==> config.mk <==
export PLATFORM = asap7
export DESIGN_NAME = multi_channel_event_counter_flat
export DESIGN_NICKNAME = d
export VERILOG_FILES = /design/src/rtl/multi_channel_event_counter_pkg.sv /design/src/rtl/multi_channel_event_counter_if.sv /design/src/rtl/multi_channel_event_counter_channel.sv /design/src/rtl/multi_channel_event_counter.sv /design/src/flat_wrapper.sv
export SDC_FILE = /design/constraint.sdc
export NUM_CORES = 1
export LEC_CHECK = 0
export CELL_PAD_IN_SITES_DETAIL_PLACEMENT = 1
export CELL_PAD_IN_SITES_GLOBAL_PLACEMENT = 2
export CORE_ASPECT_RATIO = 0.8
export CORE_MARGIN = 2.5
export CORE_UTILIZATION = 40
export CORNER = WC
export DETAILED_ROUTE_END_ITERATION = 8
export DONT_BUFFER_PORTS = 1
export GPL_TIMING_DRIVEN = 1
export PLACE_DENSITY = 0.9
export SLEW_MARGIN = 25
export SYNTH_ARGS = -nofsm -noshare
export SYNTH_HDL_FRONTEND = slang
export SYNTH_HIERARCHICAL = 1
export SYNTH_MINIMUM_KEEP_SIZE = 0
export SYNTH_SLANG_ARGS = --single-unit
==> constraint.sdc <==
# times in ps, capacitances in fF
create_clock -name clk -period 450 [get_ports clk]
set_clock_uncertainty 15 [all_clocks]
set_input_delay 67.5 -clock clk [delete_from_list [all_inputs] [get_ports clk]]
set_output_delay 67.5 -clock clk [all_outputs]
set_load 2 [all_outputs]
==> src/rtl/multi_channel_event_counter_pkg.sv <==
// Shared definitions for the multi-channel event counter.
//   - default parameter values (channel count, counter width, sync depth)
//   - ovf_mode_e : overflow behaviour selector (wrap / saturate)
//   - width helpers used to size the read-select buses
package mcec_pkg;

  localparam int DEF_NUM_CH      = 8;
  localparam int DEF_CNT_W       = 16;
  localparam int DEF_SYNC_STAGES = 2;

  typedef enum logic {
    MODE_WRAP = 1'b0,
    MODE_SAT  = 1'b1
  } ovf_mode_e;

  // Width of a select bus addressing n items; never narrower than 1 bit.
  function automatic int sel_width(input int n);
    return (n <= 1) ? 1 : $clog2(n);
  endfunction

  // Number of bytes in a counter of width cnt_w.
  function automatic int cnt_bytes(input int cnt_w);
    return cnt_w / 8;
  endfunction

endpackage

==> src/rtl/multi_channel_event_counter_if.sv <==
// Control/readback bundle of the multi-channel event counter.
//   master : drives ena, ch_in, ch_mask, mode_sat, clr, snap, rd_sel, rd_byte;
//            receives rd_data, ovf, snap_valid
//   slave  : the counter block itself (directions mirrored)
interface multi_channel_event_counter_if
  import mcec_pkg::*;
#(
  parameter int NUM_CH = DEF_NUM_CH,
  parameter int CNT_W  = DEF_CNT_W
) ();

  localparam int SEL_W  = sel_width(NUM_CH);
  localparam int BYTE_W = sel_width(cnt_bytes(CNT_W));

  logic              ena;
  logic [NUM_CH-1:0] ch_in;
  logic [NUM_CH-1:0] ch_mask;
  logic              mode_sat;
  logic              clr;
  logic              snap;
  logic [SEL_W-1:0]  rd_sel;
  logic [BYTE_W-1:0] rd_byte;
  logic [7:0]        rd_data;
  logic [NUM_CH-1:0] ovf;
  logic              snap_valid;

  modport master (
    output ena, ch_in, ch_mask, mode_sat, clr, snap, rd_sel, rd_byte,
    input  rd_data, ovf, snap_valid
  );

  modport slave (
    input  ena, ch_in, ch_mask, mode_sat, clr, snap, rd_sel, rd_byte,
    output rd_data, ovf, snap_valid
  );

endinterface

==> src/rtl/multi_channel_event_counter_channel.sv <==
// One counting channel: input synchroniser, rising-edge detector, event
// counter with wrap/saturate overflow, sticky overflow flag and shadow copy.
//   clk, rst     : clock, asynchronous active-high reset
//   ch_i         : asynchronous event input
//   ena_i/mask_i : global enable / this channel's enable
//   mode_sat_i   : 1 = saturate, 0 = wrap on overflow
//   clr_i        : synchronous clear of counter and overflow flag
//   snap_i       : copy counter into shadow (pre-update value)
//   shadow_o     : shadow register
//   ovf_o        : sticky overflow flag
module mcec_channel
  import mcec_pkg::*;
#(
  parameter int CNT_W       = DEF_CNT_W,
  parameter int SYNC_STAGES = DEF_SYNC_STAGES
) (
  input  logic             clk,
  input  logic             rst,
  input  logic             ch_i,
  input  logic             ena_i,
  input  logic             mask_i,
  input  logic             mode_sat_i,
  input  logic             clr_i,
  input  logic             snap_i,
  output logic [CNT_W-1:0] shadow_o,
  output logic             ovf_o
);

  logic [SYNC_STAGES-1:0] sync_q;
  logic [SYNC_STAGES-1:0] fill_q;
  logic                   prev_q;
  logic                   armed_q;
  logic [CNT_W-1:0]       cnt_q, cnt_d;
  logic                   ovf_q, ovf_d;
  logic [CNT_W-1:0]       shadow_q;

  logic      sync_last;
  logic      sync_real;
  logic      rise;
  logic      inc;
  ovf_mode_e mode;

  assign sync_last = sync_q[SYNC_STAGES-1];
  // fill_q marks when the synchroniser output carries a genuine sample
  // rather than the zeros left behind by reset.
  assign sync_real = fill_q[SYNC_STAGES-1];

  // armed_q only rises after a real low has been seen, so an input that is
  // already high when reset releases cannot produce a count.
  assign rise = sync_last & ~prev_q & armed_q;
  assign inc  = rise & ena_i & mask_i;

  always_comb begin
    mode  = ovf_mode_e'(mode_sat_i);
    cnt_d = cnt_q;
    ovf_d = ovf_q;
    if (clr_i) begin
      cnt_d = '0;
      ovf_d = 1'b0;
    end else if (inc) begin
      if (&cnt_q) begin
        ovf_d = 1'b1;
        cnt_d = (mode == MODE_SAT) ? cnt_q : '0;
      end else begin
        cnt_d = cnt_q + CNT_W'(1);
      end
    end
  end

  always_ff @(posedge clk or posedge rst) begin
    if (rst) begin
      sync_q   <= '0;
      fill_q   <= '0;
      prev_q   <= 1'b0;
      armed_q  <= 1'b0;
      cnt_q    <= '0;
      ovf_q    <= 1'b0;
      shadow_q <= '0;
    end else begin
      sync_q  <= {sync_q[SYNC_STAGES-2:0], ch_i};
      fill_q  <= {fill_q[SYNC_STAGES-2:0], 1'b1};
      prev_q  <= sync_last;
      armed_q <= armed_q | (sync_real & ~sync_last);
      cnt_q   <= cnt_d;
      ovf_q   <= ovf_d;
      if (snap_i) begin
        shadow_q <= cnt_q;
      end
    end
  end

  assign shadow_o = shadow_q;
  assign ovf_o    = ovf_q;

endmodule

==> src/rtl/multi_channel_event_counter.sv <==
// Multi-channel event counter top: NUM_CH independent channels plus the
// shadow read mux and the snapshot-valid flag.
//   clk, rst : clock, asynchronous active-high reset
//   bus      : control/readback bundle (slave side)
module multi_channel_event_counter
  import mcec_pkg::*;
#(
  parameter int NUM_CH      = DEF_NUM_CH,
  parameter int CNT_W       = DEF_CNT_W,
  parameter int SYNC_STAGES = DEF_SYNC_STAGES
) (
  input  logic                          clk,
  input  logic                          rst,
  multi_channel_event_counter_if.slave  bus
);

  localparam int SEL_W  = sel_width(NUM_CH);
  localparam int NBYTES = cnt_bytes(CNT_W);
  localparam int BYTE_W = sel_width(NBYTES);

  logic [CNT_W-1:0]  shadow [NUM_CH];
  logic [NUM_CH-1:0] ovf;
  logic              snap_valid_q;
  logic [7:0]        rd_data_d;

  generate
    for (genvar gi = 0; gi < NUM_CH; gi++) begin : g_ch
      mcec_channel #(
        .CNT_W      (CNT_W),
        .SYNC_STAGES(SYNC_STAGES)
      ) u_ch (
        .clk       (clk),
        .rst       (rst),
        .ch_i      (bus.ch_in[gi]),
        .ena_i     (bus.ena),
        .mask_i    (bus.ch_mask[gi]),
        .mode_sat_i(bus.mode_sat),
        .clr_i     (bus.clr),
        .snap_i    (bus.snap),
        .shadow_o  (shadow[gi]),
        .ovf_o     (ovf[gi])
      );
    end
  endgenerate

  always_ff @(posedge clk or posedge rst) begin
    if (rst) begin
      snap_valid_q <= 1'b0;
    end else if (bus.snap) begin
      snap_valid_q <= 1'b1;
    end
  end

  // Full decode over legal (channel, byte) pairs; any out-of-range select
  // matches nothing and reads 0x00.
  always_comb begin
    rd_data_d = 8'h00;
    for (int c = 0; c < NUM_CH; c++) begin
      for (int b = 0; b < NBYTES; b++) begin
        if (bus.rd_sel == SEL_W'(c) && bus.rd_byte == BYTE_W'(b)) begin
          rd_data_d = shadow[c][8*b +: 8];
        end
      end
    end
  end

  assign bus.rd_data    = rd_data_d;
  assign bus.ovf        = ovf;
  assign bus.snap_valid = snap_valid_q;

endmodule

==> src/flat_wrapper.sv <==
// flat-port wrapper written by rule: the top's interface ports become plain ports
module multi_channel_event_counter_flat import mcec_pkg::*;
#(
  parameter int NUM_CH      = DEF_NUM_CH,
  parameter int CNT_W       = DEF_CNT_W,
  parameter int SYNC_STAGES = DEF_SYNC_STAGES
)
  (clk, rst, bus_ena, bus_ch_in, bus_ch_mask, bus_mode_sat, bus_clr, bus_snap, bus_rd_sel, bus_rd_byte, bus_rd_data, bus_ovf, bus_snap_valid);
  multi_channel_event_counter_if #(.NUM_CH(NUM_CH), .CNT_W(CNT_W)) bus_i ();
  input  logic clk;
  input  logic rst;
  input wire logic [$bits(bus_i.ena)-1:0] bus_ena;
  input wire logic [$bits(bus_i.ch_in)-1:0] bus_ch_in;
  input wire logic [$bits(bus_i.ch_mask)-1:0] bus_ch_mask;
  input wire logic [$bits(bus_i.mode_sat)-1:0] bus_mode_sat;
  input wire logic [$bits(bus_i.clr)-1:0] bus_clr;
  input wire logic [$bits(bus_i.snap)-1:0] bus_snap;
  input wire logic [$bits(bus_i.rd_sel)-1:0] bus_rd_sel;
  input wire logic [$bits(bus_i.rd_byte)-1:0] bus_rd_byte;
  output wire logic [$bits(bus_i.rd_data)-1:0] bus_rd_data;
  output wire logic [$bits(bus_i.ovf)-1:0] bus_ovf;
  output wire logic [$bits(bus_i.snap_valid)-1:0] bus_snap_valid;
  assign bus_i.ena = bus_ena;
  assign bus_i.ch_in = bus_ch_in;
  assign bus_i.ch_mask = bus_ch_mask;
  assign bus_i.mode_sat = bus_mode_sat;
  assign bus_i.clr = bus_clr;
  assign bus_i.snap = bus_snap;
  assign bus_i.rd_sel = bus_rd_sel;
  assign bus_i.rd_byte = bus_rd_byte;
  assign bus_rd_data = bus_i.rd_data;
  assign bus_ovf = bus_i.ovf;
  assign bus_snap_valid = bus_i.snap_valid;
  multi_channel_event_counter #(.NUM_CH(NUM_CH), .CNT_W(CNT_W), .SYNC_STAGES(SYNC_STAGES)) u_core (.clk(clk), .rst(rst), .bus(bus_i));
endmodule
==> asap7_excerpts/config.mk <==
# Some lines of asap7/config.mk
# The design's config.mk overrides what is set with ?=.
export DONT_USE_CELLS          = *x1p*_ASAP7* *xp*_ASAP7*
export DONT_USE_CELLS          += SDF* ICG*
export PLACE_DENSITY ?= 0.60
export MIN_ROUTING_LAYER       ?= M2
export MIN_CLK_ROUTING_LAYER   ?= M4
export MAX_ROUTING_LAYER       ?= M7
==> asap7_excerpts/tech.lef <==
# Some lines of asap7/lef/asap7_tech_1x_201209.lef
LAYER M2
  TYPE ROUTING ;
  DIRECTION HORIZONTAL ;
  WIDTH 0.018 ;
  PITCH 0.045 0.036 ;
END M2
LAYER M3
  TYPE ROUTING ;
  DIRECTION VERTICAL ;
  PITCH 0.036 ;
  WIDTH 0.018 ;
END M3
LAYER M4
  TYPE ROUTING ;
  DIRECTION HORIZONTAL ;
  PITCH 0.048 ;
  WIDTH 0.024 ;
END M4
LAYER M5
  TYPE ROUTING ;
  DIRECTION VERTICAL ;
  PITCH 0.048 ;
  WIDTH 0.024 ;
END M5
LAYER M6
  TYPE ROUTING ;
  DIRECTION HORIZONTAL ;
  PITCH 0.064 ;
  WIDTH 0.032 ;
END M6
LAYER M7
  TYPE ROUTING ;
  DIRECTION VERTICAL ;
  PITCH 0.064 ;
  WIDTH 0.032 ;
  TYPE ROUTING ;
  DIRECTION VERTICAL ;
END M7
# Some lines of asap7/lef/asap7sc7p5t_28_R_1x_220121a.lef
SITE asap7sc7p5t
  CLASS CORE ;
  SIZE 0.054 BY 0.270 ;
END asap7sc7p5t
==> asap7_excerpts/setRC.tcl <==
# Some lines of asap7/setRC.tcl
# kohm/um and fF/um, for estimates until the routed wires are extracted.
set_layer_rc -layer M2 -resistance 4.62311E-02 -capacitance 1.84542E-01
set_layer_rc -layer M3 -resistance 3.63251E-02 -capacitance 1.53955E-01
set_layer_rc -layer M4 -resistance 2.03083E-02 -capacitance 1.89434E-01
set_layer_rc -layer M5 -resistance 1.93005E-02 -capacitance 1.71593E-01
set_layer_rc -layer M6 -resistance 1.18619E-02 -capacitance 1.76146E-01
set_layer_rc -layer M7 -resistance 1.25311E-02 -capacitance 1.47030E-01
set_wire_rc -signal -resistance 3.23151E-02 -capacitance 1.73323E-01
set_wire_rc -clock -resistance 5.13971E-02 -capacitance 1.44549E-01
==> asap7_excerpts/cells.lib <==
/* Parts of the Liberty data used for synthesis and timing (excerpt, values as in the source).
   Cells: for some kinds of gate, the type with the most instances after synthesis of run 1. It also
   covers part of the worst setup path after synthesis of run 1. Some of that path's arcs have their
   delay table, with only the index points near the path's slews and loads. Of an arc's conditions,
   only those that set its delay on the path are kept. The other tables are samples, cut to their
   first index points. All files have the units and conditions of the first. Other cells, attributes
   and tables are omitted. */
/* asap7/lib/NLDM/asap7sc7p5t_INVBUF_RVT_SS_nldm_220122.lib.gz */
library (asap7sc7p5t_INVBUF_RVT_SS_nldm_211120) {
  delay_model : table_lookup;
  capacitive_load_unit (1,ff);
  leakage_power_unit : "1pW";
  time_unit : "1ps";
  voltage_unit : "1V";
  nom_temperature : 100;
  nom_voltage : 0.63;
  operating_conditions (PVT_0P63V_100C) {
    process : 1;
    temperature : 100;
    voltage : 0.63;
  }
  lu_table_template (delay_template_7x7_x1) {
    variable_1 : input_net_transition;
    variable_2 : total_output_net_capacitance;
  }
  cell (BUFx6f_ASAP7_75t_R) {
    area : 0.1458;
    pin (Y) {
      direction : output;
      function : "A";
      timing () {
        related_pin : "A";
        timing_sense : positive_unate;
        timing_type : combinational;
        cell_fall (delay_template_7x7_x1) {
          index_1 ("10, 20, 40, 80");
          index_2 ("2.88, 5.76, 11.52");
          values ( \
            "25.3251, 28.6431, 34.2268", \
            "28.8082, 32.1925, 37.8381", \
            "35.6888, 39.0962, 44.7122", \
            "45.8207, 49.4843, 55.4354" \
          );
        }
      }
    }
    pin (A) {
      direction : input;
      capacitance : 1.11924;
    }
  }
  cell (INVx1_ASAP7_75t_R) {
    area : 0.04374;
    leakage_power () {
      value : 707.158;
    }
    pin (Y) {
      direction : output;
      function : "!A";
    }
    pin (A) {
      direction : input;
      capacitance : 0.578766;
    }
  }
}
/* asap7/lib/NLDM/asap7sc7p5t_OA_RVT_SS_nldm_211120.lib.gz */
library (asap7sc7p5t_OA_RVT_SS_nldm_211120) {
  lu_table_template (delay_template_7x7_x1) {
    variable_1 : input_net_transition;
    variable_2 : total_output_net_capacitance;
  }
  cell (OAI21x1_ASAP7_75t_R) {
    area : 0.11664;
    pin (Y) {
      direction : output;
      function : "(!A1 * !A2) + (!B)";
      timing () {
        related_pin : "B";
        timing_sense : negative_unate;
        timing_type : combinational;
        when : "(!A1 * A2)";
        cell_rise (delay_template_7x7_x1) {
          index_1 ("10, 20, 40, 80");
          index_2 ("0.72, 1.44, 2.88");
          values ( \
            "10.0021, 12.4443, 17.2734", \
            "13.127, 16.0985, 20.9088", \
            "17.3281, 21.4782, 27.9025", \
            "22.5273, 28.4069, 37.5461" \
          );
        }
      }
    }
    pin (A1) {
      direction : input;
      capacitance : 1.02824;
    }
    pin (A2) {
      direction : input;
      capacitance : 0.874367;
    }
    pin (B) {
      direction : input;
      capacitance : 1.16756;
    }
  }
}
/* asap7/lib/NLDM/asap7sc7p5t_SEQ_RVT_SS_nldm_220123.lib */
library (asap7sc7p5t_SEQ_RVT_SS_nldm_220123) {
  lu_table_template (delay_template_7x7) {
    variable_1 : input_net_transition;
    variable_2 : total_output_net_capacitance;
  }
  power_lut_template (passive_power_template_7x1) {
    variable_1 : input_transition_time;
  }
  cell (DFFASRHQNx1_ASAP7_75t_R) {
    area : 0.37908;
    leakage_power () {
      value : 4004.39;
    }
    pin (QN) {
      direction : output;
      function : "IQN";
      timing () {
        related_pin : "CLK";
        timing_sense : non_unate;
        timing_type : rising_edge;
        cell_fall (delay_template_7x7) {
          index_1 ("5, 10");
          index_2 ("1.44, 2.88, 5.76");
          values ( \
            "89.6984, 103.894, 124.444", \
            "91.5516, 105.75, 126.286" \
          );
        }
      }
    }
    pin (CLK) {
      direction : input;
      capacitance : 0.433982;
      internal_power () {
        when : "(!D * !RESETN * !SETN * !QN)";
        rise_power (passive_power_template_7x1) {
          index_1 ("5, 10, 20");
          values ( \
            "0.212268, 0.210696, 0.208206" \
          );
        }
      }
    }
    pin (D) {
      direction : input;
      capacitance : 0.527811;
    }
    pin (RESETN) {
      direction : input;
      capacitance : 0.704025;
    }
    pin (SETN) {
      direction : input;
      capacitance : 1.02641;
    }
    ff (IQN,IQNN) {
      clear : "!SETN";
      clocked_on : "CLK";
      next_state : "!D";
      preset : "!RESETN";
    }
  }
}
/* asap7/lib/NLDM/asap7sc7p5t_SIMPLE_RVT_SS_nldm_211120.lib.gz */
library (asap7sc7p5t_SIMPLE_RVT_SS_nldm_211120) {
  lu_table_template (delay_template_7x7_x1) {
    variable_1 : input_net_transition;
    variable_2 : total_output_net_capacitance;
  }
  power_lut_template (power_template_7x7_x1) {
    variable_1 : input_transition_time;
    variable_2 : total_output_net_capacitance;
  }
  cell (NAND2x1_ASAP7_75t_R) {
    area : 0.08748;
    leakage_power () {
      value : 1019.9;
    }
    pin (Y) {
      direction : output;
      function : "(!A) + (!B)";
      internal_power () {
        related_pin : "B";
        rise_power (power_template_7x7_x1) {
          index_1 ("5, 10");
          index_2 ("0.72, 1.44, 2.88");
          values ( \
            "0.154834, 0.159677, 0.1632", \
            "0.148475, 0.154539, 0.158739" \
          );
        }
      }
    }
    pin (A) {
      direction : input;
      capacitance : 0.924899;
    }
    pin (B) {
      direction : input;
      capacitance : 0.924444;
    }
  }
  cell (OR3x1_ASAP7_75t_R) {
    area : 0.08748;
    pin (Y) {
      direction : output;
      function : "(A) + (B) + (C)";
      timing () {
        related_pin : "B";
        timing_sense : positive_unate;
        timing_type : combinational;
        cell_fall (delay_template_7x7_x1) {
          index_1 ("20, 40");
          index_2 ("0.72, 1.44");
          values ( \
            "45.6194, 51.1394", \
            "49.9718, 55.5064" \
          );
        }
      }
    }
    pin (A) {
      direction : input;
      capacitance : 0.549179;
    }
    pin (B) {
      direction : input;
      capacitance : 0.510903;
    }
    pin (C) {
      direction : input;
      capacitance : 0.511424;
    }
  }
  cell (OR4x1_ASAP7_75t_R) {
    area : 0.10206;
    pin (Y) {
      direction : output;
      function : "(A) + (B) + (C) + (D)";
      timing () {
        related_pin : "D";
        timing_sense : positive_unate;
        timing_type : combinational;
        cell_fall (delay_template_7x7_x1) {
          index_1 ("20, 40");
          index_2 ("0.72, 1.44, 2.88");
          values ( \
            "59.705, 66.0229, 76.118", \
            "62.8918, 69.2171, 79.3043" \
          );
        }
      }
    }
    pin (A) {
      direction : input;
      capacitance : 0.553988;
    }
    pin (B) {
      direction : input;
      capacitance : 0.50988;
    }
    pin (C) {
      direction : input;
      capacitance : 0.505853;
    }
    pin (D) {
      direction : input;
      capacitance : 0.524946;
    }
  }
  cell (OR5x1_ASAP7_75t_R) {
    area : 0.11664;
    pin (Y) {
      direction : output;
      function : "(A) + (B) + (C) + (D) + (E)";
      timing () {
        related_pin : "A";
        timing_sense : positive_unate;
        timing_type : combinational;
        cell_fall (delay_template_7x7_x1) {
          index_1 ("20, 40, 80");
          index_2 ("0.72, 1.44, 2.88");
          values ( \
            "60.8099, 67.8923, 79.1047", \
            "65.0015, 72.0665, 83.26", \
            "74.7448, 81.8318, 93.0257" \
          );
        }
      }
    }
    pin (A) {
      direction : input;
      capacitance : 0.483058;
    }
    pin (B) {
      direction : input;
      capacitance : 0.434739;
    }
    pin (C) {
      direction : input;
      capacitance : 0.433194;
    }
    pin (D) {
      direction : input;
      capacitance : 0.434474;
    }
    pin (E) {
      direction : input;
      capacitance : 0.47167;
    }
  }
  cell (OR5x2_ASAP7_75t_R) {
    area : 0.13122;
    pin (Y) {
      direction : output;
      function : "(A) + (B) + (C) + (D) + (E)";
      timing () {
        related_pin : "C";
        timing_sense : positive_unate;
        timing_type : combinational;
        cell_fall (delay_template_7x7_x1) {
          index_1 ("10, 20, 40");
          index_2 ("1.44, 2.88");
          values ( \
            "84.218, 92.3781", \
            "86.1644, 94.2956", \
            "89.5455, 97.707" \
          );
        }
      }
    }
    pin (A) {
      direction : input;
      capacitance : 0.482378;
    }
    pin (B) {
      direction : input;
      capacitance : 0.432073;
    }
    pin (C) {
      direction : input;
      capacitance : 0.430421;
    }
    pin (D) {
      direction : input;
      capacitance : 0.432765;
    }
    pin (E) {
      direction : input;
      capacitance : 0.470521;
    }
  }
}
* Use of the excerpt's cells after synthesis of run 1 *
cells by type
  cell              count  total area (um^2)
  INVx1             315    13.778
  DFFASRHQNx1       313    118.652
  NAND2x1           184    16.096
  OR3x1             84     7.348
  OR4x1             79     8.063
  OAI21x1           48     5.599
  OR5x1             33     3.849
  OR5x2             16     2.100
  BUFx6f            12     1.750
  other types (27)  678    70.553
  all cells         1,762  247.787

* Slew, load and delay along the worst setup path after synthesis of run 1 *
OpenSTA, ideal clock, no wires.

start of the path
  path kind = reg2reg
  clock arrival at the launching flip-flop = 0.0 ps

arc by arc
  cell         arc        edge in and out  input slew (ps)  fanout  output load (fF)  cell delay (ps)  output arrival (ps)
  DFFASRHQNx1  CLK to QN  rise to fall     0.0              7       4.48              113.5            113.5
  OR5x1        A to Y     fall to fall     75.0             1       1.12              77.5             190.9
  BUFx6f       A to Y     fall to fall     31.3             8       5.10              35.3             226.2
  OR5x2        C to Y     fall to fall     16.3             4       2.47              91.3             317.5
  OR3x1        B to Y     fall to fall     38.9             2       1.41              55.0             372.5
  OR4x1        D to Y     fall to fall     27.0             1       1.17              64.8             437.2
  OAI21x1      B to Y     fall to rise     27.9             1       0.53              13.9             451.1

end of the path
  arrival time = 451.1 ps
  required time = 395.3 ps
  slack = -55.9 ps

==> impl_metrics.tcl, run 1 <==
set metrics [dict create \
    status "complete, but fails checks" \
    violations "hold timing, setup timing" \
    die_area_um2 894.9 \
    routedWlPerCell_um 2.547 \
    cts_buffers 19 \
    grtUsageTotal_pct 8.483 \
    cp_cell_sequence "INVx1 -> AND2x2 -> AO21x1 -> AO33x2 -> AO221x1 -> OR4x1" \
    route.m4.wl_um 706 \
    start_kind "register" \
    gp_congestion 0.5859 \
    cts_root_buf "BUFx8" \
    drt-total-wl_um 6526 \
    fin_nets 2375 \
    synth_compound_area_share_pct 18.18 \
    final-seq-area_um2 118.7 \
    clk_latency_ps 128 \
    cp_slowest_cell "DFFASRHQNx1" \
    max_freq_mhz 1782 \
    worstPathMaxFanout 2 \
    path_delay_family "compound AO/OA/AOI/OAI gates" \
    post-place-ws_ps -23.00 \
    drive_gt1_share_pct 29.97 \
    synth_comb_area_leader "simple AND/OR/NAND/NOR gates" \
    grt_pass1_wl_um 9885 \
    grt_max_degree 124 \
    syn2layout_area_growth_pct 19.93 \
    synth-xor-area-share_pct 0.5178 \
    io_pins 43 \
    hold_depth 2 \
    synth.cell_area_um2 247.8 \
    relSlewSlack_pct 12.05 \
    grt_pass1_vias 17800 \
    yosysSeqAreaShare_pct 47.88 \
    hold_end "u_core/g_ch[5].u_ch/ovf_o$_DFFE_PP0P_" \
    hold_viol 1 \
    synth_fa_ha_area_share_pct 0 \
    synth_top_area_cell "DFFASRHQNx1" \
    viasPerCell 7.583 \
    worstSetupEndpointType "output pin" \
    cap_violations 0 \
    fin_crit_ps 561.1 \
    holdWs_ps -0.6666 \
    cts.path.max_buffers 3 \
    worst-path-buf-inv 1 \
    insertedDiodeCount 0 \
    cp-startpoint "u_core/g_ch[1].u_ch/shadow_o[14]$_DFFE_PP0P_" \
    wl_m2_um 2441 \
    slowest_delay_ps 81 \
    initial_utilization_pct 40.82 \
    powerDensity_nw_per_um2 3719 \
    setup_ws_ps -111.1 \
    fin_crit_sh_pct 124.7 \
    dpl.hpwl_um 4617 \
    worst_pin_slew_ps 281.4 \
    dr_wl_m3_um 3248 \
    avgSynthCellArea_um2 0.1406 \
    r2r-end "u_core/g_ch[3].u_ch/cnt_q[14]$_DFFE_PP0P_" \
    min_path_type "in -> reg" \
    multi_input_area_um2 109.7 \
    dr.first_iter.drc_count 479 \
    fill_cells 4061 \
    min-delay-start "bus_clr" \
    rows 81 \
    power_leakage_uw 2.980 \
    post-route-util_pct 48.96 \
    numClockSinks 313 \
    criticalPathCategory "reg -> out" \
    dieHeight_um 27.26 \
    synth_seq_cells 313 \
    slew_violations 0 \
    synth_cells 1762 \
    die_w_um 32.83 \
    synth-simple-area-share_pct 24.87 \
    vias 19430 \
    synth_area_leaders "DFFASRHQNx1 48%, NAND2x1 6.5%, OA21x2 5.8%, INVx1 5.6%, OR4x1 3.3%" \
    h-tree-depth 1 \
    synth_top_area_share_pct 47.88 \
    overflow 0 \
    cp.required_ps 368 \
    ys_types 36 \
    rsz0062_at_grt "yes" \
    clk_pin_slew_ps 23 \
    io_buffers 0 \
    rrSetupSlack_ps -12 \
    critPathArrivalTime_ps 479 \
    yosys_warnings 41 \
    ir_drop_uv 2144 \
    cts_tree "done" \
    drtAntennaViolNets 0 \
    first_pass_iters 4 \
    crit_cells 6 \
    drc 0 \
    ff2ff_path_depth 5 \
    coreArea_um2 607.0 \
    r2r_start "u_core/g_ch[3].u_ch/cnt_q[4]$_DFFE_PP0P_" \
    finalSetupViolCount 48 \
]
[sequential cells by signal, indices dropped and copies added, names as in the netlist]
signal / flops
u_core/g_ch.u_ch/cnt_q: 128
u_core/g_ch.u_ch/ovf_o: 8
u_core/g_ch.u_ch/sync_q: 16
u_core/g_ch.u_ch/armed_q: 8
u_core/g_ch.u_ch/fill_q: 16
u_core/g_ch.u_ch/prev_q: 8
u_core/bus.snap_valid: 1
u_core/g_ch.u_ch/shadow_o: 128
[cell usage in the layout, fill, tap and decap left out, types with 8 or more instances in the layout]
| cell | count |
|---|---|
| AND2x2 | 41 |
| NOR2x2 | 8 |
| OR5x2 | 16 |
| INVx3 | 13 |
| OR4x1 | 78 |
| NOR3x1 | 17 |
| OA211x2 | 49 |
| OAI22x1 | 8 |
| TIEHIx1 | 321 |
| BUFx3 | 33 |
| XNOR2x2 | 8 |
| BUFx6f | 25 |
| DFFASRHQNx1 | 313 |
| OA21x2 | 140 |
| OR5x1 | 33 |
| AO22x1 | 19 |
| OR4x2 | 17 |
| AND3x1 | 16 |
| INVx1 | 302 |
| OAI21x1 | 48 |
| INVx2 | 8 |
| BUFx2 | 273 |
| AOI21x1 | 48 |
| AND5x1 | 40 |
| AO32x1 | 19 |
| AND4x1 | 25 |
| AO21x1 | 67 |
| NOR2x1 | 29 |
| OR2x2 | 17 |
| BUFx16f | 16 |
| NAND2x1 | 184 |
| OR3x1 | 83 |
[cell type report]
| type | instances | share of cell area, % |
|---|---|---|
| multi-input combinational | 1043 | 36.91 |
| sequential | 313 | 39.93 |
| tie | 321 | 4.725 |
| tap | 203 | 1.992 |
| clock inverter | 6 | 0.1570 |
| timing repair buffer | 333 | 9.268 |
| inverter | 318 | 4.798 |
| clock buffer | 25 | 2.218 |
[through the flow]
stage | hold WS, ps | total power, uW | cells | setup TNS (ps) | area (um^2)
after floorplan | 30.41 | 603.4 | 2074 | -2127 | 261.9
after global placement | 33.76 | 611.8 | 2410 | -230.7 | 277.0
after detailed placement | 33.76 | 624.1 | 2414 | -532.7 | 278.3
after CTS | 0.09549 | 1105 | 2537 | -939.3 | 293.8
after global routing | 1.318 | 1138 | 2562 | -1484 | 297.2
final | -0.6666 | 1105 | 2562 | -856.2 | 297.2
[layer usage]
layer | part of all wire [%] | track usage (%)
M2 | 37 | 20.81
M3 | 50 | 17.48
M4 | 11 | 1.746
M5 | 2.0 | 1.131
M6 | 0 | 0
M7 | 0.015 | 0
[synth_stat cells]
master and number:
INVx1 315, DFFASRHQNx1 313, NAND2x1 184, OA21x2 140
OR3x1 84, OR4x1 79, AO21x1 67, BUFx2 60
OA211x2 49, AOI21x1 48, OAI21x1 48, AND2x2 41
AND5x1 40, NOR2x1 37, OR5x1 33, AND4x1 25
NOR3x1 24, AO22x1 19, AO32x1 19, OR2x2 17
AND3x1 16, OR4x2 16, OR5x2 16, BUFx6f 12
TIEHIx1 9, OAI22x1 8, OR2x4 8, XNOR2x2 8
AO222x2 7, AND2x4 4, AO33x2 4, BUFx3 4
BUFx4f 3, AO221x1 2, INVx3 2, INVx2 1
[how the worst max path moves through the flow]
stage / to
finish: bus_rd_data[6]
CTS: bus_rd_data[6]
global route: bus_rd_data[6]
detailed placement: u_core/g_ch[4].u_ch/cnt_q[13]$_DFFE_PP0P_
global placement: u_core/g_ch[1].u_ch/cnt_q[14]$_DFFE_PP0P_
floorplan: u_core/g_ch[0].u_ch/cnt_q[14]$_DFFE_PP0P_
[cell families (layout without fill, tap and decap cells)]
kind of cell,after synthesis,after routing
xor+xnor,8,8
flops,313,313
simple gates,624,624
other cells,9,321
compound gates,411,411
buf+inv,397,682
[power breakdown]
group / internal [uW] / total [uW] / switching, uW
registers: 455 / 464 / 7.81
logic: 63.6 / 171 / 105
clock network: 244 / 471 / 227
[timing repair]
| item | in CTS | in global routing |
|---|---|---|
| hold buffers | 50 | 2 |
| setup buffers | 42 | 24 |
| pin swaps | 113 | 101 |
| setup endpoints to repair | 85 | 106 |
| hold endpoints to repair | 405 | 2 |
Power figures use the tool's default switching activity.
==> inputs of run 2 (changes only) <==
TNS_END_PERCENT = 1   (was not set)
==> impl_metrics.tcl, run 2 (synthesis gave the netlist of run 1 again) <==
set metrics [dict create \
    min_path_type "in -> reg" \
    cts_tree "done" \
    overflow 0 \
    worst-path-buf-inv 1 \
    final_cell_mix "321 x TIEHIx1, 313 x DFFASRHQNx1, 304 x INVx1" \
    grt_pass1_vias 17330 \
    violations "setup timing" \
    clkPwrFrac_pct 43.1 \
    critPathArrivalTime_ps 484 \
    drc 0 \
    wl_m2_um 2321 \
    criticalPathCategory "reg -> out" \
    die_w_um 32.83 \
    max_freq_mhz 1766 \
    route.m4.wl_um 783 \
    cp-startpoint "u_core/g_ch[1].u_ch/shadow_o[14]$_DFFE_PP0P_" \
    syn2layout_area_growth_pct 16.72 \
    min-delay-start "bus_clr" \
    powerDensity_nw_per_um2 3829 \
    netSwitchingFraction_pct 30.60 \
    dpl.hpwl_um 4532 \
    intPower_uw 765.6 \
    first_pass_iters 4 \
    coreArea_um2 607.0 \
    rows 81 \
    path_delay_family "compound AO/OA/AOI/OAI gates" \
    finalSetupViolCount 60 \
    slowest_delay_ps 82 \
    die_area_um2 894.9 \
    fin_nets 2303 \
    status "complete, but fails checks" \
    dr_wl_m3_um 3034 \
    fill_cells 3958 \
    cts.path.max_buffers 3 \
    cap_violations 0 \
    cts_buffers 19 \
    drtAntennaViolNets 0 \
    post-route-util_pct 47.64 \
    cts_root_buf "BUFx8" \
    worstSetupEndpointType "output pin" \
    cp.required_ps 368 \
    fin_crit_sh_pct 125.9 \
    io_pins 43 \
    worstPathMaxFanout 2 \
    fin_cells 2492 \
    ir_drop_uv 2336 \
    dieHeight_um 27.26 \
    slew_violations 0 \
    grt_pass1_wl_um 9633 \
    fin_crit_ps 566.3 \
    worst_pin_slew_ps 260.9 \
    h-tree-depth 1 \
    insertedDiodeCount 0 \
    p_comb_share_pct 15.0 \
    viasPerCell 7.564 \
    relSlewSlack_pct 18.47 \
    io_buffers 0 \
    rsz0062_at_grt "yes" \
    grt_max_degree 124 \
    clk_pin_slew_ps 23 \
    holdWs_ps 4.677 \
    multi_input_area_um2 108.4 \
    final_common_cell "TIEHIx1" \
    final-seq-area_um2 118.7 \
    clk_latency_ps 130 \
    grtUsageTotal_pct 8.272 \
    cp_slowest_cell "DFFASRHQNx1" \
    drive_gt1_share_pct 27.17 \
    setup_ws_ps -116.3 \
    gp_congestion 0.6004 \
    p_switching_uw 338.9 \
    power_leakage_uw 2.799 \
    placed_cells 2408 \
    routedWlPerCell_um 2.531 \
    dr.first_iter.drc_count 470 \
    vias 18850 \
    cp_cell_sequence "INVx1 -> AND2x2 -> AO21x1 -> AO33x2 -> AO221x1 -> OR4x1" \
    r2r_start "u_core/g_ch[4].u_ch/cnt_q[4]$_DFFE_PP0P_" \
    start_kind "register" \
    hold_viol 0 \
    initial_utilization_pct 40.82 \
    numClockSinks 313 \
    p_seq_share_pct 41.9 \
    finalPower_uw 1107 \
    drt-total-wl_um 6308 \
]
-- run 2: worst register-to-register path, stage by stage (launching register included) --
cell and delay (ps):
DFFASRHQNx1 94, OR5x1 109, OR5x2 93, OR3x1 54, OR4x1 67, OAI21x1 15
-- run 2: metrics by stage --
step	cell area [um^2]	TNS (ps)	setup WS [ps]
6_report	289.2	-1106	-116.3
5_1_grt	289.2	-1784	-130.9
4_1_cts	289.0	-1075	-123.1
3_5_place_dp	277.3	-502.4	-29.94
3_3_place_gp	276.0	-168.0	-16.82
2_1_floorplan	261.4	-2050	-55.85
-- run 2: timing repair --
item	CTS	global route
setup endpoints to repair	82	99
setup buffers	1	0
endpoints found under the hold margin	393	1
pin swaps	62	34
hold buffers	49	1
-- run 2: area by class of cell --
type | instances | area share [%]
Sequential cell | 313 | 41.03
Multi-Input combinational cell | 1043 | 37.48
Timing Repair Buffer | 261 | 7.133
Inverter | 318 | 4.915
Tie cell | 321 | 4.855
Clock buffer | 26 | 2.319
Tap cell | 203 | 2.047
Clock inverter | 7 | 0.2218
-- run 2: path summary, 6_finish.rpt --
kind / endpoint / slack [ps] / depth (start not counted)
hold / removal: u_core/g_ch[5].u_ch/cnt_q[5]$_DFFE_PP0P_ / 5 / 2
min in group asynchronous: u_core/g_ch[5].u_ch/shadow_o[7]$_DFFE_PP0P_ / 30 / 3
hold reg to reg: u_core/g_ch[6].u_ch/sync_q[1]$_DFF_PP0_ / 51 / 1
setup / recovery: bus_rd_data[6] / -116 / 6
max in group asynchronous: u_core/g_ch[6].u_ch/cnt_q[12]$_DFFE_PP0P_ / 189 / 4
setup reg to reg: u_core/g_ch[4].u_ch/cnt_q[14]$_DFFE_PP0P_ / -24 / 5
-- run 2: layer usage --
layer / track usage [%] / part of all wire (%) / up-vias
M7: 0 / 0 / -
M1: - / - / 6790
M5: 1.350 / 2.6 / 6
M3: 16.59 / 48 / 1159
M6: 0 / 0.095 / 0
M2: 19.89 / 37 / 10800
M4: 2.495 / 12 / 99
-- run 2: power groups by stage --
stage | sequential [uW] | combinational (uW) | clock [uW]
floorplan | 473 | 130 | 0
CTS | 464 | 164 | 482
global route | 464 | 176 | 503
finish | 464 | 166 | 477
detailed placement | 473 | 150 | 0
global placement | 473 | 138 | 0
==> inputs of run 3 (changes only) <==
CORE_UTILIZATION = 44   (was 40)
MAX_ROUTING_LAYER = M5   (was not set)
PLACE_DENSITY = 0.94   (was 0.9)
clock period = 549 ps   (was 450 ps; I/O delays follow)
==> impl_metrics.tcl, run 3 (synthesis gave the netlist of run 1 again) <==
set metrics [dict create \
    status "complete, but fails checks" \
    violations "setup timing" \
    dpl.hpwl_um 4380 \
    die_area_um2 826.9 \
    setup_ws_ps -32.51 \
    fin_cells 2374 \
    final_cell_mix "321 x TIEHIx1, 313 x DFFASRHQNx1, 304 x INVx1" \
    drc 0 \
    rows 77 \
    fin_crit_ps 581.5 \
    dieHeight_um 26.23 \
    ir_drop_uv 2761 \
    hold_depth 3 \
    rrSetupSlack_ps 38 \
    finalSetupViolCount 5 \
    hold_viol 0 \
    viasPerCell 7.683 \
    numClockSinks 313 \
    powerDensity_nw_per_um2 3215 \
    drt-total-wl_um 6173 \
    cp_cell_sequence "INVx1 -> AND2x2 -> AO21x1 -> AO33x2 -> AO221x1 -> OR4x1" \
    first_pass_iters 4 \
    grt_pass1_wl_um 9452 \
    max_freq_mhz 1720 \
    insertedDiodeCount 0 \
    worst_pin_slew_ps 219.6 \
    fin_nets 2196 \
    clk_pin_slew_ps 24 \
    gp_congestion 0.6288 \
    h-tree-depth 1 \
    grt_pass1_vias 16930 \
    drive_gt1_share_pct 23.43 \
    placed_cells 2296 \
    cts_tree "done" \
    routedWlPerCell_um 2.600 \
    io_pins 43 \
    grt_max_degree 122 \
    power_leakage_uw 2.616 \
    cp_slowest_cell "DFFASRHQNx1" \
    worstSetupEndpointType "output pin" \
    drtAntennaViolNets 0 \
    dr.first_iter.drc_count 474 \
    rsz0062_at_grt "yes" \
    clk_latency_ps 130 \
    vias 18240 \
    slew_violations 0 \
    start_kind "register" \
    die_w_um 31.53 \
    syn2layout_area_growth_pct 13.21 \
    final.setup.tns_ps -74.26 \
    grtUsageTotal_pct 11.30 \
    worstPathMaxFanout 2 \
    min_path_type "in -> reg" \
    initial_utilization_pct 45.04 \
    ff2ff_path_depth 5 \
    criticalPathCategory "reg -> out" \
    cap_violations 0 \
    slowest_delay_ps 82 \
    overflow 0 \
    io_buffers 0 \
    cts_buffers 19 \
    cts.path.max_buffers 3 \
    cts_root_buf "BUFx8" \
    post-place-ws_ps 41.20 \
    final_common_cell "TIEHIx1" \
    fin_crit_sh_pct 105.9 \
    coreArea_um2 550.1 \
    critPathArrivalTime_ps 484 \
    cp.required_ps 452 \
    relSlewSlack_pct 31.36 \
    fill_cells 3699 \
]
run 3: layer usage:
metal	share of wire, %	up-vias	routed length [um]	GRT usage (%)
M4	11	82	706	2.629
M6	0	0	0	-
M5	2.1	0	132	1.214
M3	49	1052	3045	17.83
M7	0	-	0	-
M2	37	10530	2289	20.49
M1	-	6577	-	-
run 3: timing repair:
action                     4_1_cts  5_1_grt
pin swaps                        9        2
setup endpoints to repair        7        7
hold endpoints to repair       354        4
hold buffers                    41        1
setup buffers                    1        0
run 3: critical path, delay by kind of cell, from the launching register on:
kind	cells	cell delay [ps]
buffers and inverters	1	19
AND/OR/NAND/NOR	2	105
AO/OA/AOI/OAI	3	149
flip-flops	1	82
run 3: path summary, 6_finish.rpt:
check                                                             start                                         to
min reg2reg                     u_core/g_ch[6].u_ch/sync_q[0]$_DFF_PP0_    u_core/g_ch[6].u_ch/sync_q[1]$_DFF_PP0_
max in group asynchronous                                           rst      u_core/g_ch[7].u_ch/armed_q$_DFF_PP0_
max reg2reg                    u_core/g_ch[6].u_ch/cnt_q[4]$_DFFE_PP0P_  u_core/g_ch[6].u_ch/cnt_q[14]$_DFFE_PP0P_
min                                                        bus_mode_sat   u_core/g_ch[0].u_ch/cnt_q[5]$_DFFE_PP0P_
max                        u_core/g_ch[1].u_ch/shadow_o[14]$_DFFE_PP0P_                             bus_rd_data[6]
min in group asynchronous                                           rst    u_core/g_ch[1].u_ch/fill_q[0]$_DFF_PP0_
run 3: area by class of cell:
cell class	count	area (um^2)	area share (%)
Inverter	318	14.19	5.057
Tap cell	193	5.628	2.006
Tie cell	321	14.04	5.005
Multi-Input combinational cell	1043	108.0	38.48
Sequential cell	313	118.7	42.30
Clock inverter	6	0.5686	0.2027
Timing Repair Buffer	154	12.83	4.574
Clock buffer	26	6.663	2.375
run 3: per-stage QoR:
| step | power [uW] | hold WS (ps) | cell area (um^2) | utilization, % |
|---|---|---|---|---|
| after global routing | 930.0 | 0.9744 | 280.5 | 50.99 |
| after global placement | 499.0 | 48.60 | 267.9 | 48.71 |
| final | 902.0 | 4.544 | 280.5 | 50.99 |
| after detailed placement | 508.5 | 48.60 | 269.1 | 48.93 |
| after CTS | 902.7 | 1.706 | 279.6 | 50.82 |
| after floorplan | 495.1 | 45.26 | 261.4 | - |
run 3: where the power goes:
part	leakage (uW)	switching (uW)	total (uW)	internal, uW
Combinational	1.80	83.7	133	47.8
Sequential	0.664	6.27	380	373
Clock	0.151	186	389	203
